**src/rtl/alu_arbiter_pkg.sv**
```systemverilog
`default_nettype none
// +---------------------------------------------------------------------------+
// | alu_arbiter_pkg : ALU opcodes, requester indices and shared types          |
// | Revision: 1.0                                                              |
// +---------------------------------------------------------------------------+
package alu_arbiter_pkg;

    // Opcode values match the shared ALU opcode set
    localparam logic [3:0] ALU_ID  = 4'h0;
    localparam logic [3:0] ALU_ADD = 4'h1;
    localparam logic [3:0] ALU_SUB = 4'h2;
    localparam logic [3:0] ALU_AND = 4'h3;
    localparam logic [3:0] ALU_OR  = 4'h4;
    localparam logic [3:0] ALU_XOR = 4'h5;

    localparam int ALU_ARB_NREQ = 3;
    localparam int ALU_DATA_W   = 16;
    localparam int REQ_EXEC     = 0;
    localparam int REQ_PC       = 1;
    localparam int REQ_BR       = 2;

    localparam logic [0:0] c_SLOT_EMPTY = 1'b0;
    localparam logic [0:0] c_SLOT_FULL  = 1'b1;

    typedef struct packed {
        logic [3:0]            op;
        logic [ALU_DATA_W-1:0] a;
        logic [ALU_DATA_W-1:0] b;
        logic                  cin;
    } alu_req_t;

endpackage
`default_nettype wire

```
**src/rtl/alu_arbiter_if.sv**
```systemverilog
`default_nettype none
// +---------------------------------------------------------------------------+
// | alu_arbiter_if : request/response bundle between requesters and arbiter   |
// | Revision: 1.0                                                              |
// +---------------------------------------------------------------------------+
interface alu_arbiter_if #(
    parameter int N_REQ  = 3,
    parameter int DATA_W = 16
);
    logic [N_REQ-1:0]        req_valid;
    logic [N_REQ-1:0]        req_ready;
    logic [4*N_REQ-1:0]      req_op;
    logic [DATA_W*N_REQ-1:0] req_a;
    logic [DATA_W*N_REQ-1:0] req_b;
    logic [N_REQ-1:0]        req_cin;
    logic [N_REQ-1:0]        rsp_valid;
    logic [N_REQ-1:0]        rsp_ready;
    logic [DATA_W*N_REQ-1:0] rsp_result;
    logic [N_REQ-1:0]        rsp_cout;

    modport master (
        output req_valid, req_op, req_a, req_b, req_cin, rsp_ready,
        input  req_ready, rsp_valid, rsp_result, rsp_cout
    );

    modport slave (
        input  req_valid, req_op, req_a, req_b, req_cin, rsp_ready,
        output req_ready, rsp_valid, rsp_result, rsp_cout
    );
endinterface
`default_nettype wire

```
**src/rtl/alu_arbiter_rr_picker.sv**
```systemverilog
`default_nettype none
// +---------------------------------------------------------------------------+
// | rr_picker : combinational round-robin picker, search from last_grant+1    |
// | Revision: 1.0                                                              |
// +---------------------------------------------------------------------------+
module rr_picker #(
    parameter int N_REQ = 3
) (
    input  wire logic [N_REQ-1:0] i_elig,
    input  wire logic [1:0]       i_last_grant,
    output logic      [N_REQ-1:0] o_grant,
    output logic      [1:0]       o_grant_idx
);
    logic [1:0] w_cand;
    logic       w_found;

    always_comb begin
        o_grant     = '0;
        o_grant_idx = '0;
        w_cand      = '0;
        w_found     = 1'b0;
        for (int k = 1; k <= N_REQ; k++) begin
            w_cand = 2'((int'(i_last_grant) + k) % N_REQ);
            if (!w_found && i_elig[w_cand]) begin
                w_found          = 1'b1;
                o_grant[w_cand]  = 1'b1;
                o_grant_idx      = w_cand;
            end
        end
    end
endmodule
`default_nettype wire

```
**src/rtl/alu_arbiter.sv**
```systemverilog
`default_nettype none
// +---------------------------------------------------------------------------+
// | alu_arbiter : round-robin sharing of one ALU with registered responses    |
// | Revision: 1.0                                                              |
// +---------------------------------------------------------------------------+
module alu_arbiter
    import alu_arbiter_pkg::*;
#(
    parameter int N_REQ  = ALU_ARB_NREQ,
    parameter int DATA_W = ALU_DATA_W
) (
    input  wire logic              clk,
    input  wire logic              reset_n,
    alu_arbiter_if.slave           bus,
    output logic      [DATA_W-1:0] alu_input1,
    output logic      [DATA_W-1:0] alu_input2,
    output logic                   alu_cin,
    output logic      [3:0]        alu_op,
    input  wire logic [DATA_W-1:0] alu_result,
    input  wire logic              alu_cout,
    output logic      [1:0]        grant_id,
    output logic      [15:0]       conflict_cnt
);
    logic [N_REQ-1:0]        r_state;
    logic [DATA_W*N_REQ-1:0] r_result;
    logic [N_REQ-1:0]        r_cout;
    logic [1:0]              r_last;
    logic [15:0]             r_conf;

    logic [N_REQ-1:0]        w_elig;
    logic [N_REQ-1:0]        w_gnt;
    logic [1:0]              w_gidx;
    logic                    w_any;
    logic                    w_multi;
    alu_req_t                w_win;

    // A full slot may accept a new grant only when its old result leaves this cycle
    assign w_elig  = bus.req_valid & (~r_state | bus.rsp_ready);
    assign w_any   = |w_gnt;
    assign w_multi = ($countones(w_elig) > 1);

    rr_picker #(.N_REQ(N_REQ)) u_picker (
        .i_elig       (w_elig),
        .i_last_grant (r_last),
        .o_grant      (w_gnt),
        .o_grant_idx  (w_gidx)
    );

    always_comb begin
        w_win.op  = ALU_ID;
        w_win.a   = '0;
        w_win.b   = '0;
        w_win.cin = 1'b0;
        for (int i = 0; i < N_REQ; i++) begin
            if (w_gnt[i]) begin
                w_win.op  = bus.req_op[i*4 +: 4];
                w_win.a   = bus.req_a[i*DATA_W +: DATA_W];
                w_win.b   = bus.req_b[i*DATA_W +: DATA_W];
                w_win.cin = bus.req_cin[i];
            end
        end
    end

    assign alu_op         = w_win.op;
    assign alu_input1     = w_win.a;
    assign alu_input2     = w_win.b;
    assign alu_cin        = w_win.cin;
    assign grant_id       = w_gidx;
    assign conflict_cnt   = r_conf;
    assign bus.req_ready  = w_gnt;
    assign bus.rsp_valid  = r_state;
    assign bus.rsp_result = r_result;
    assign bus.rsp_cout   = r_cout;

    always_ff @(posedge clk or negedge reset_n) begin
        if (!reset_n) begin
            r_state  <= {N_REQ{c_SLOT_EMPTY}};
            r_result <= '0;
            r_cout   <= '0;
            r_last   <= 2'(N_REQ - 1);
            r_conf   <= '0;
        end else begin
            for (int i = 0; i < N_REQ; i++) begin
                case (r_state[i])
                    c_SLOT_EMPTY: if (w_gnt[i]) r_state[i] <= c_SLOT_FULL;
                    default:      if (!w_gnt[i] && bus.rsp_ready[i]) r_state[i] <= c_SLOT_EMPTY;
                endcase
                if (w_gnt[i]) begin
                    r_result[i*DATA_W +: DATA_W] <= alu_result;
                    r_cout[i]                    <= alu_cout;
                end
            end
            if (w_any) r_last <= w_gidx;
            if (w_multi && r_conf != 16'hFFFF) r_conf <= r_conf + 16'd1;
        end
    end
endmodule
`default_nettype wire

```
**src/flat_wrapper.sv**
```systemverilog
// flat-port wrapper written by rule: the top's interface ports become plain ports
module alu_arbiter_flat import alu_arbiter_pkg::*;
#(
    parameter int N_REQ  = ALU_ARB_NREQ,
    parameter int DATA_W = ALU_DATA_W
)
  (clk, reset_n, alu_input1, alu_input2, alu_cin, alu_op, alu_result, alu_cout, grant_id, conflict_cnt, bus_req_valid, bus_req_op, bus_req_a, bus_req_b, bus_req_cin, bus_rsp_ready, bus_req_ready, bus_rsp_valid, bus_rsp_result, bus_rsp_cout);
  alu_arbiter_if #(.N_REQ(N_REQ), .DATA_W(DATA_W)) bus_i ();
  input  wire logic clk;
  input  wire logic reset_n;
  output logic      [DATA_W-1:0] alu_input1;
  output logic      [DATA_W-1:0] alu_input2;
  output logic alu_cin;
  output logic      [3:0] alu_op;
  input  wire logic [DATA_W-1:0] alu_result;
  input  wire logic alu_cout;
  output logic      [1:0] grant_id;
  output logic      [15:0] conflict_cnt;
  input wire logic [$bits(bus_i.req_valid)-1:0] bus_req_valid;
  input wire logic [$bits(bus_i.req_op)-1:0] bus_req_op;
  input wire logic [$bits(bus_i.req_a)-1:0] bus_req_a;
  input wire logic [$bits(bus_i.req_b)-1:0] bus_req_b;
  input wire logic [$bits(bus_i.req_cin)-1:0] bus_req_cin;
  input wire logic [$bits(bus_i.rsp_ready)-1:0] bus_rsp_ready;
  output wire logic [$bits(bus_i.req_ready)-1:0] bus_req_ready;
  output wire logic [$bits(bus_i.rsp_valid)-1:0] bus_rsp_valid;
  output wire logic [$bits(bus_i.rsp_result)-1:0] bus_rsp_result;
  output wire logic [$bits(bus_i.rsp_cout)-1:0] bus_rsp_cout;
  assign bus_i.req_valid = bus_req_valid;
  assign bus_i.req_op = bus_req_op;
  assign bus_i.req_a = bus_req_a;
  assign bus_i.req_b = bus_req_b;
  assign bus_i.req_cin = bus_req_cin;
  assign bus_i.rsp_ready = bus_rsp_ready;
  assign bus_req_ready = bus_i.req_ready;
  assign bus_rsp_valid = bus_i.rsp_valid;
  assign bus_rsp_result = bus_i.rsp_result;
  assign bus_rsp_cout = bus_i.rsp_cout;
  alu_arbiter #(.N_REQ(N_REQ), .DATA_W(DATA_W)) u_core (.clk(clk), .reset_n(reset_n), .bus(bus_i), .alu_input1(alu_input1), .alu_input2(alu_input2), .alu_cin(alu_cin), .alu_op(alu_op), .alu_result(alu_result), .alu_cout(alu_cout), .grant_id(grant_id), .conflict_cnt(conflict_cnt));
endmodule
```
**config.mk**
```make
export PLATFORM = asap7
export DESIGN_NAME = alu_arbiter_flat
export DESIGN_NICKNAME = d
export VERILOG_FILES = /design/src/rtl/alu_arbiter_pkg.sv /design/src/rtl/alu_arbiter_if.sv /design/src/rtl/alu_arbiter_rr_picker.sv /design/src/rtl/alu_arbiter.sv /design/src/flat_wrapper.sv
export SDC_FILE = /design/constraint.sdc
export NUM_CORES = 1
export LEC_CHECK = 0
export BUFFER_PORTS_ARGS = -buffer_cell BUFx2_ASAP7_75t_R
export CAP_MARGIN = 20
export CELL_PAD_IN_SITES_DETAIL_PLACEMENT = 0
export CELL_PAD_IN_SITES_GLOBAL_PLACEMENT = 1
export CORE_ASPECT_RATIO = 1.2
export CORE_MARGIN = 0.5
export CORE_UTILIZATION = 25
export CORNER = TC
export CTS_CLUSTER_DIAMETER = 30
export DETAILED_ROUTE_END_ITERATION = 6
export GPL_ROUTABILITY_DRIVEN = 0
export PLACE_DENSITY = 0.61
export RECOVER_POWER = 100
export SYNTH_ARGS = -nofsm -noshare
export SYNTH_HDL_FRONTEND = slang
export SYNTH_SLANG_ARGS = --single-unit
```
**constraint.sdc**
```tcl
# times in ps, capacitances in fF
create_clock -name clk -period 510 [get_ports clk]
set_clock_uncertainty 20 [all_clocks]
set_input_delay 25.5 -clock clk [delete_from_list [all_inputs] [get_ports clk]]
set_output_delay 25.5 -clock clk [all_outputs]
set_load 10 [all_outputs]
```
==> results.py, run 1 <==
metrics = {
    "outcome": {
        "status": "finished, final reports clean",
    },
    "timing": {
        "setup_viol": 0,
        "finalCritPeriodShare_pct": 96.4,
        "fin_crit_ps": 492,
        "max-slew-margin-rel_pct": 34.5,
        "drv_slew": 0,
        "worst_pin_slew_ps": 209,
        "grt_setup_unrepaired": "no",
        "fin_tns_setup_ps": 0,
        "hold_violations": 0,
        "clock.fmax_mhz": 2030,
    },
    "detailed_routing": {
        "totalWireLength_mm": 1.72,
        "ant_nets": 0,
        "wl_per_cell_um": 1.91,
        "drc": 0,
        "dr.first_iter.drc_count": 98,
        "first_pass_iters": 4,
        "via_per_inst": 5.93,
        "vias": 5326,
    },
    "placed_design": {
        "portBuffers": 247,
        "place_hpwl_mm": 1.23,
        "dp_cells": 794,
    },
    "yosys": {
        "ys_ff_latch": 72,
        "yosysSeqAreaShare_pct": 48.8,
        "avgSynthCellArea_um2": 0.147,
        "synth.cell_area_um2": 56.0,
        "syn_inst": 381,
        "synth_warnings": 1,
        "synth_cell_type_count": 32,
    },
    "power_and_ir_drop": {
        "power_frac_seq_pct": 25.6,
        "total_leakage_power_nw": 59.6,
        "p_switching_mw": 0.653,
        "internal_power_mw": 0.542,
        "clock_power_share_pct": 8.6,
        "power_density_nw_per_um2": 13800,
        "switching_share_pct": 54.7,
        "ir_drop_mv": 5.11,
        "pwr-share-comb_pct": 65.8,
    },
    "cells_and_area": {
        "final_common_cell": "BUFx2",
        "fin_cells": 898,
        "num_antenna_cells": 0,
        "finish.utilization_pct": 39.3,
        "mostFrequentLayoutCells": "333 x BUFx2, 75 x INVx1, 72 x DFFASRHQNx1, 72 x TIEHIx1, 54 x AO21x1",
        "area_growth_pct": 54.8,
        "nets": 910,
        "drive_gt1_share_pct": 54.8,
    },
    "floorplan": {
        "die_y_um": 17.4,
        "core_um2": 220,
        "start_util_pct": 25.4,
        "dieWidth_um": 14.7,
        "ios": 248,
        "rows": 60,
        "die-area_um2": 255,
    },
    "setup_path": {
        "cp_max_fo": 73,
        "required_ps": 465,
        "critPathKind": "reg2out",
        "path_cells": "OA21x2 > AO21x1 > AOI221x1 > BUFx6f > AO222x2 > BUFx2",
        "startpoint_type": "flip-flop",
        "cpPeakStageDelay_ps": 82,
        "endpoint_kind": "output port",
        "critPathArrivalTime_ps": 446,
        "cpMaxStageDelayCell": "AO222x2",
    },
    "cts": {
        "h-tree-depth": 3,
        "cts.sinks": 72,
        "cts.path.max_buffers": 2,
        "worstSkewPairLatency_ps": 62,
        "cts_made_buffers": 9,
        "clockRootBuffer": "BUFx4",
        "path_clk_slew_ps": 23,
        "cts_tree": "done",
    },
    "global_route": {
        "m3_usage_pct": 16.7,
        "grt_pass1_vias": 5116,
        "grt.busiest_layer": "M2",
        "m4_usage_pct": 2.72,
        "grt_first_pass_wirelength_mm": 2.56,
        "grt_overflow": 0,
        "grt_usage_pct": 7.81,
        "grt_start_max_net_pins": 74,
        "grt_util_m2_pct": 16.7,
    },
    "run": {
        "drv_cap": 0,
    },
    "worst_hold_path": {
        "hp-class": "in2reg",
    },
}
## metrics by stage
stage | total power [mW] | setup slack, ps | hold WS (ps) | cell area [µm²]
after floorplan | 0.913 | 151 | -21.2 | 59.1
final | 1.19 | 18.3 | 2.42 | 86.6
after global placement | 1.07 | 92.3 | 23.8 | 78.6
after CTS | 1.20 | 19.1 | 0.00665 | 86.1
after detailed placement | 1.07 | 91.5 | 24.1 | 78.6
after global routing | 1.23 | 4.64 | 0.987 | 86.6
## repair_timing
| action | in CTS | in global routing |
|---|---|---|
| setup buffers | 0 | 4 |
| endpoints found under the hold margin | 99 | 1 |
| gates resized for setup | 0 | 1 |
| endpoints found under the setup margin | 0 | 37 |
| hold buffers | 83 | 1 |
## cells by family after synthesis
family | share of synthesized area, %
AOI/OAI and AO/OA | 24.4
buffers and inverters | 10.2
and+or+nand+nor | 13.2
DFF | 48.8
xor gates and xnor gates | 2.66
adders and majority gates | 0.703
other | 0.0782
## worst max-delay path, delay by kind of cell (launching register included)
| family | cells | cell delay (ps) |
|---|---|---|
| compound gates | 4 | 168 |
| flops | 1 | 80 |
| buf+inv | 2 | 76 |
## per-layer routing
layer / wire length [µm] / vias up / part of all wire [%]
M7: 0 / - / 0
M6: 0 / 0 / 0
M5: 45 / 0 / 2.6
M4: 217 / 66 / 13
M3: 840 / 370 / 49
M2: 612 / 2859 / 36
M1: - / 2031 / -
## sequential cells by signal (all words and copies together), names as in the netlist
register and count:
u_core.bus.rsp_valid 3, u_core.bus.rsp_cout 3, u_core.conflict_cnt 16, u_core.bus.rsp_result 48
u_core.r_last 2
## synth_stat cells
library cell	count	area, µm²
AND2x2	4	0.350
XNOR2x1	3	0.525
BUFx2	23	1.68
TIEHIx1	1	0.0437
BUFx6f	3	0.437
OR4x2	7	0.816
OR2x2	2	0.175
AO32x1	2	0.233
NOR2x1	35	3.06
OR4x1	1	0.102
OAI21x1	9	1.05
NOR3x1	1	0.160
AO222x2	37	6.47
MAJx2	3	0.394
OR3x2	2	0.204
DFFASRHQNx1	72	27.3
INVx2	1	0.0583
NAND2x2	1	0.146
AOI21x1	1	0.117
BUFx3	3	0.262
AOI221x1	1	0.204
OR3x1	6	0.525
OA211x2	1	0.117
INVx1	75	3.28
AO21x1	54	4.72
OR5x1	1	0.117
OA21x2	6	0.612
AO22x1	1	0.131
XNOR2x2	6	0.962
NAND2x1	2	0.175
OR5x2	1	0.131
AND3x1	16	1.40
## power groups by stage
| stage | Combinational, mW | Clock [mW] | Sequential (mW) |
|---|---|---|---|
| after global placement | 0.755 | 0 | 0.310 |
| after global routing | 0.809 | 0.111 | 0.311 |
| after detailed placement | 0.756 | 0 | 0.311 |
| after floorplan | 0.608 | 0 | 0.305 |
| after CTS | 0.786 | 0.106 | 0.307 |
| final | 0.786 | 0.103 | 0.306 |
## path summary, 6_finish.rpt
| kind | start | to | slack (ps) | cells after the start |
|---|---|---|---|---|
| setup / recovery | u_core.bus.rsp_valid[0] | alu_op[1] | 18 | 6 |
| hold / removal | bus_rsp_ready[1] | u_core.bus.rsp_valid[1] | 2 | 5 |
| setup reg to reg | u_core.bus.rsp_valid[0] | u_core.bus.rsp_result[26] | 96 | 7 |
| hold reg to reg | u_core.conflict_cnt[13] | u_core.conflict_cnt[13] | 47 | 1 |
| max in group asynchronous | reset_n | u_core.bus.rsp_result[26] | 326 | 5 |
| min in group asynchronous | reset_n | u_core.conflict_cnt[8] | 11 | 4 |
## cell type report
class | instances | area (µm²)
Clock buffer | 10 | 1.09
Inverter | 76 | 3.35
Tap cell | 120 | 3.50
Timing Repair Buffer | 339 | 24.9
Clock inverter | 5 | 0.394
Sequential cell | 72 | 27.3
Fill cell | 1168 | 134
Tie cell | 72 | 3.15
Multi-Input combinational cell | 204 | 23.0
Note: power is estimated with default switching activity, not from simulation.
==> inputs of run 2 (changes only) <==
CORE_UTILIZATION = 37   (was 25)
PLACE_DENSITY = 0.85   (was 0.61)
==> results.py, run 2 (synthesis results as in run 1) <==
metrics = {
    "outcome": {
        "status": "finished, final reports clean",
    },
    "cells_and_area": {
        "finish.utilization_pct": 58.1,
        "drive_gt1_share_pct": 54.4,
        "num_antenna_cells": 0,
        "mostFrequentLayoutCells": "332 x BUFx2, 75 x INVx1, 72 x DFFASRHQNx1, 72 x TIEHIx1, 54 x AO21x1",
        "fin_cells": 870,
        "final_common_cell": "BUFx2",
        "largest_register_ffs": 48,
        "area_growth_pct": 53.4,
        "design_area_um2": 85.9,
        "nets": 904,
    },
    "floorplan": {
        "rows": 49,
        "start_util_pct": 37.8,
        "die-area_um2": 177,
        "core_um2": 148,
        "dieWidth_um": 12.2,
        "ios": 248,
        "die_y_um": 14.5,
    },
    "timing": {
        "worst_pin_slew_ps": 257,
        "grt_setup_unrepaired": "no",
        "fin_crit_ps": 497,
        "setup_viol": 0,
        "fin_tns_setup_ps": 0,
        "layout_setup_ws_ps": 13.1,
        "hold_violations": 0,
        "finalCritPeriodShare_pct": 97.4,
        "clock.fmax_mhz": 2010,
        "max-slew-margin-rel_pct": 19.8,
        "hold_ws_ps": 2.24,
        "drv_slew": 0,
    },
    "global_route": {
        "grt_usage_pct": 10.9,
        "grt_overflow": 0,
        "grt_start_max_net_pins": 74,
        "grt_pass1_vias": 5341,
        "grt_first_pass_wirelength_mm": 2.53,
    },
    "placed_design": {
        "place_hpwl_mm": 1.15,
        "dp_cells": 773,
        "place_ws_ps": 94.4,
        "portBuffers": 247,
        "placed_area_um2": 78.1,
    },
    "cts": {
        "worstSkewPairLatency_ps": 63,
        "h-tree-depth": 3,
        "cts.path.max_buffers": 2,
        "cts_tree": "done",
        "postCtsSetupBuffers": 0,
        "cts.sinks": 72,
        "cts_made_buffers": 9,
        "path_clk_slew_ps": 24,
        "clockRootBuffer": "BUFx4",
    },
    "detailed_routing": {
        "wl_per_cell_um": 1.84,
        "dr.first_iter.drc_count": 94,
        "wl_m2_um": 517,
        "via_per_inst": 6.33,
        "ant_nets": 0,
        "m3_length_um": 812,
        "first_pass_iters": 3,
        "wl_m4_um": 205,
        "vias": 5505,
        "drc": 0,
        "totalWireLength_mm": 1.60,
    },
    "setup_path": {
        "critPathArrivalTime_ps": 451,
        "path_buf_inv": 2,
        "endpoint_kind": "output port",
        "cpMaxStageDelayCell": "DFFASRHQNx1",
        "cpPeakStageDelay_ps": 80,
        "required_ps": 465,
        "critPathKind": "reg2out",
        "cp_max_fo": 73,
        "path_cells": "OA21x2 > AO21x1 > AOI221x1 > BUFx6f > AO222x2 > BUFx2",
        "startpoint_type": "flip-flop",
        "cp_top_family": "compound AO/OA/AOI/OAI gates",
    },
    "power_and_ir_drop": {
        "total_leakage_power_nw": 59.7,
        "p_total_mw": 1.21,
        "ir_drop_mv": 5.29,
        "power_density_nw_per_um2": 14100,
    },
    "run": {
        "drv_cap": 0,
    },
    "worst_hold_path": {
        "hp-class": "in2reg",
    },
}
==> run 2: cell count changes in the layout (fill, tap and decap cells not counted), sizes merged <==
cell,before,now
BUF,349,347
INV,81,77
==> run 2: per-layer routing <==
metal	vias up	track usage (%)	part of all wire, %
M2	2892	22.4	32
M6	0	0	0
M4	102	3.93	13
M1	2020	-	-
M7	-	0	0
M3	491	23.3	51
M5	0	3.33	4.2
==> run 2: repair_timing <==
action                                  in CTS  in global routing
endpoints found under the hold margin       69                  0
resized for setup                            0                  0
endpoints found under the setup margin       0                 21
hold buffers                                81                  0
==> run 2: worst register-to-register path: cells and delay by family, from the launching register on <==
kind | cells | stage delay (ps)
and+or+nand+nor | 1 | 77
AOI/OAI and AO/OA | 4 | 137
buffers and inverters | 2 | 63
DFF | 1 | 82
==> run 2: cell type report <==
class	instances	area, µm²
timing repair buffer	333	24.4
inverter	76	3.34
clock buffer	14	1.78
tie	72	3.15
tap	98	2.86
sequential	72	27.3
fill	780	62.0
clock inverter	1	0.0729
multi-input combinational	204	23.0
==> run 2: path summary, 6_finish.rpt <==
path	to	slack, ps	start	cells past startpoint
min in group asynchronous	u_core.bus.rsp_result[15]	10	reset_n	5
worst max register to register	u_core.bus.rsp_result[36]	126	u_core.bus.rsp_valid[0]	7
worst min register to register	u_core.conflict_cnt[14]	46	u_core.conflict_cnt[14]	1
worst min-delay path	u_core.bus.rsp_result[24]	2	alu_result[8]	4
max in group asynchronous	u_core.bus.rsp_result[36]	357	reset_n	5
worst max-delay path	alu_op[2]	13	u_core.bus.rsp_valid[0]	6
==> run 2: power breakdown <==
part / internal [mW] / leakage, nW / switching [mW]
registers: 0.258 / 12.4 / 0.0492
logic: 0.238 / 44.9 / 0.544
clock network: 0.0654 / 2.38 / 0.0574
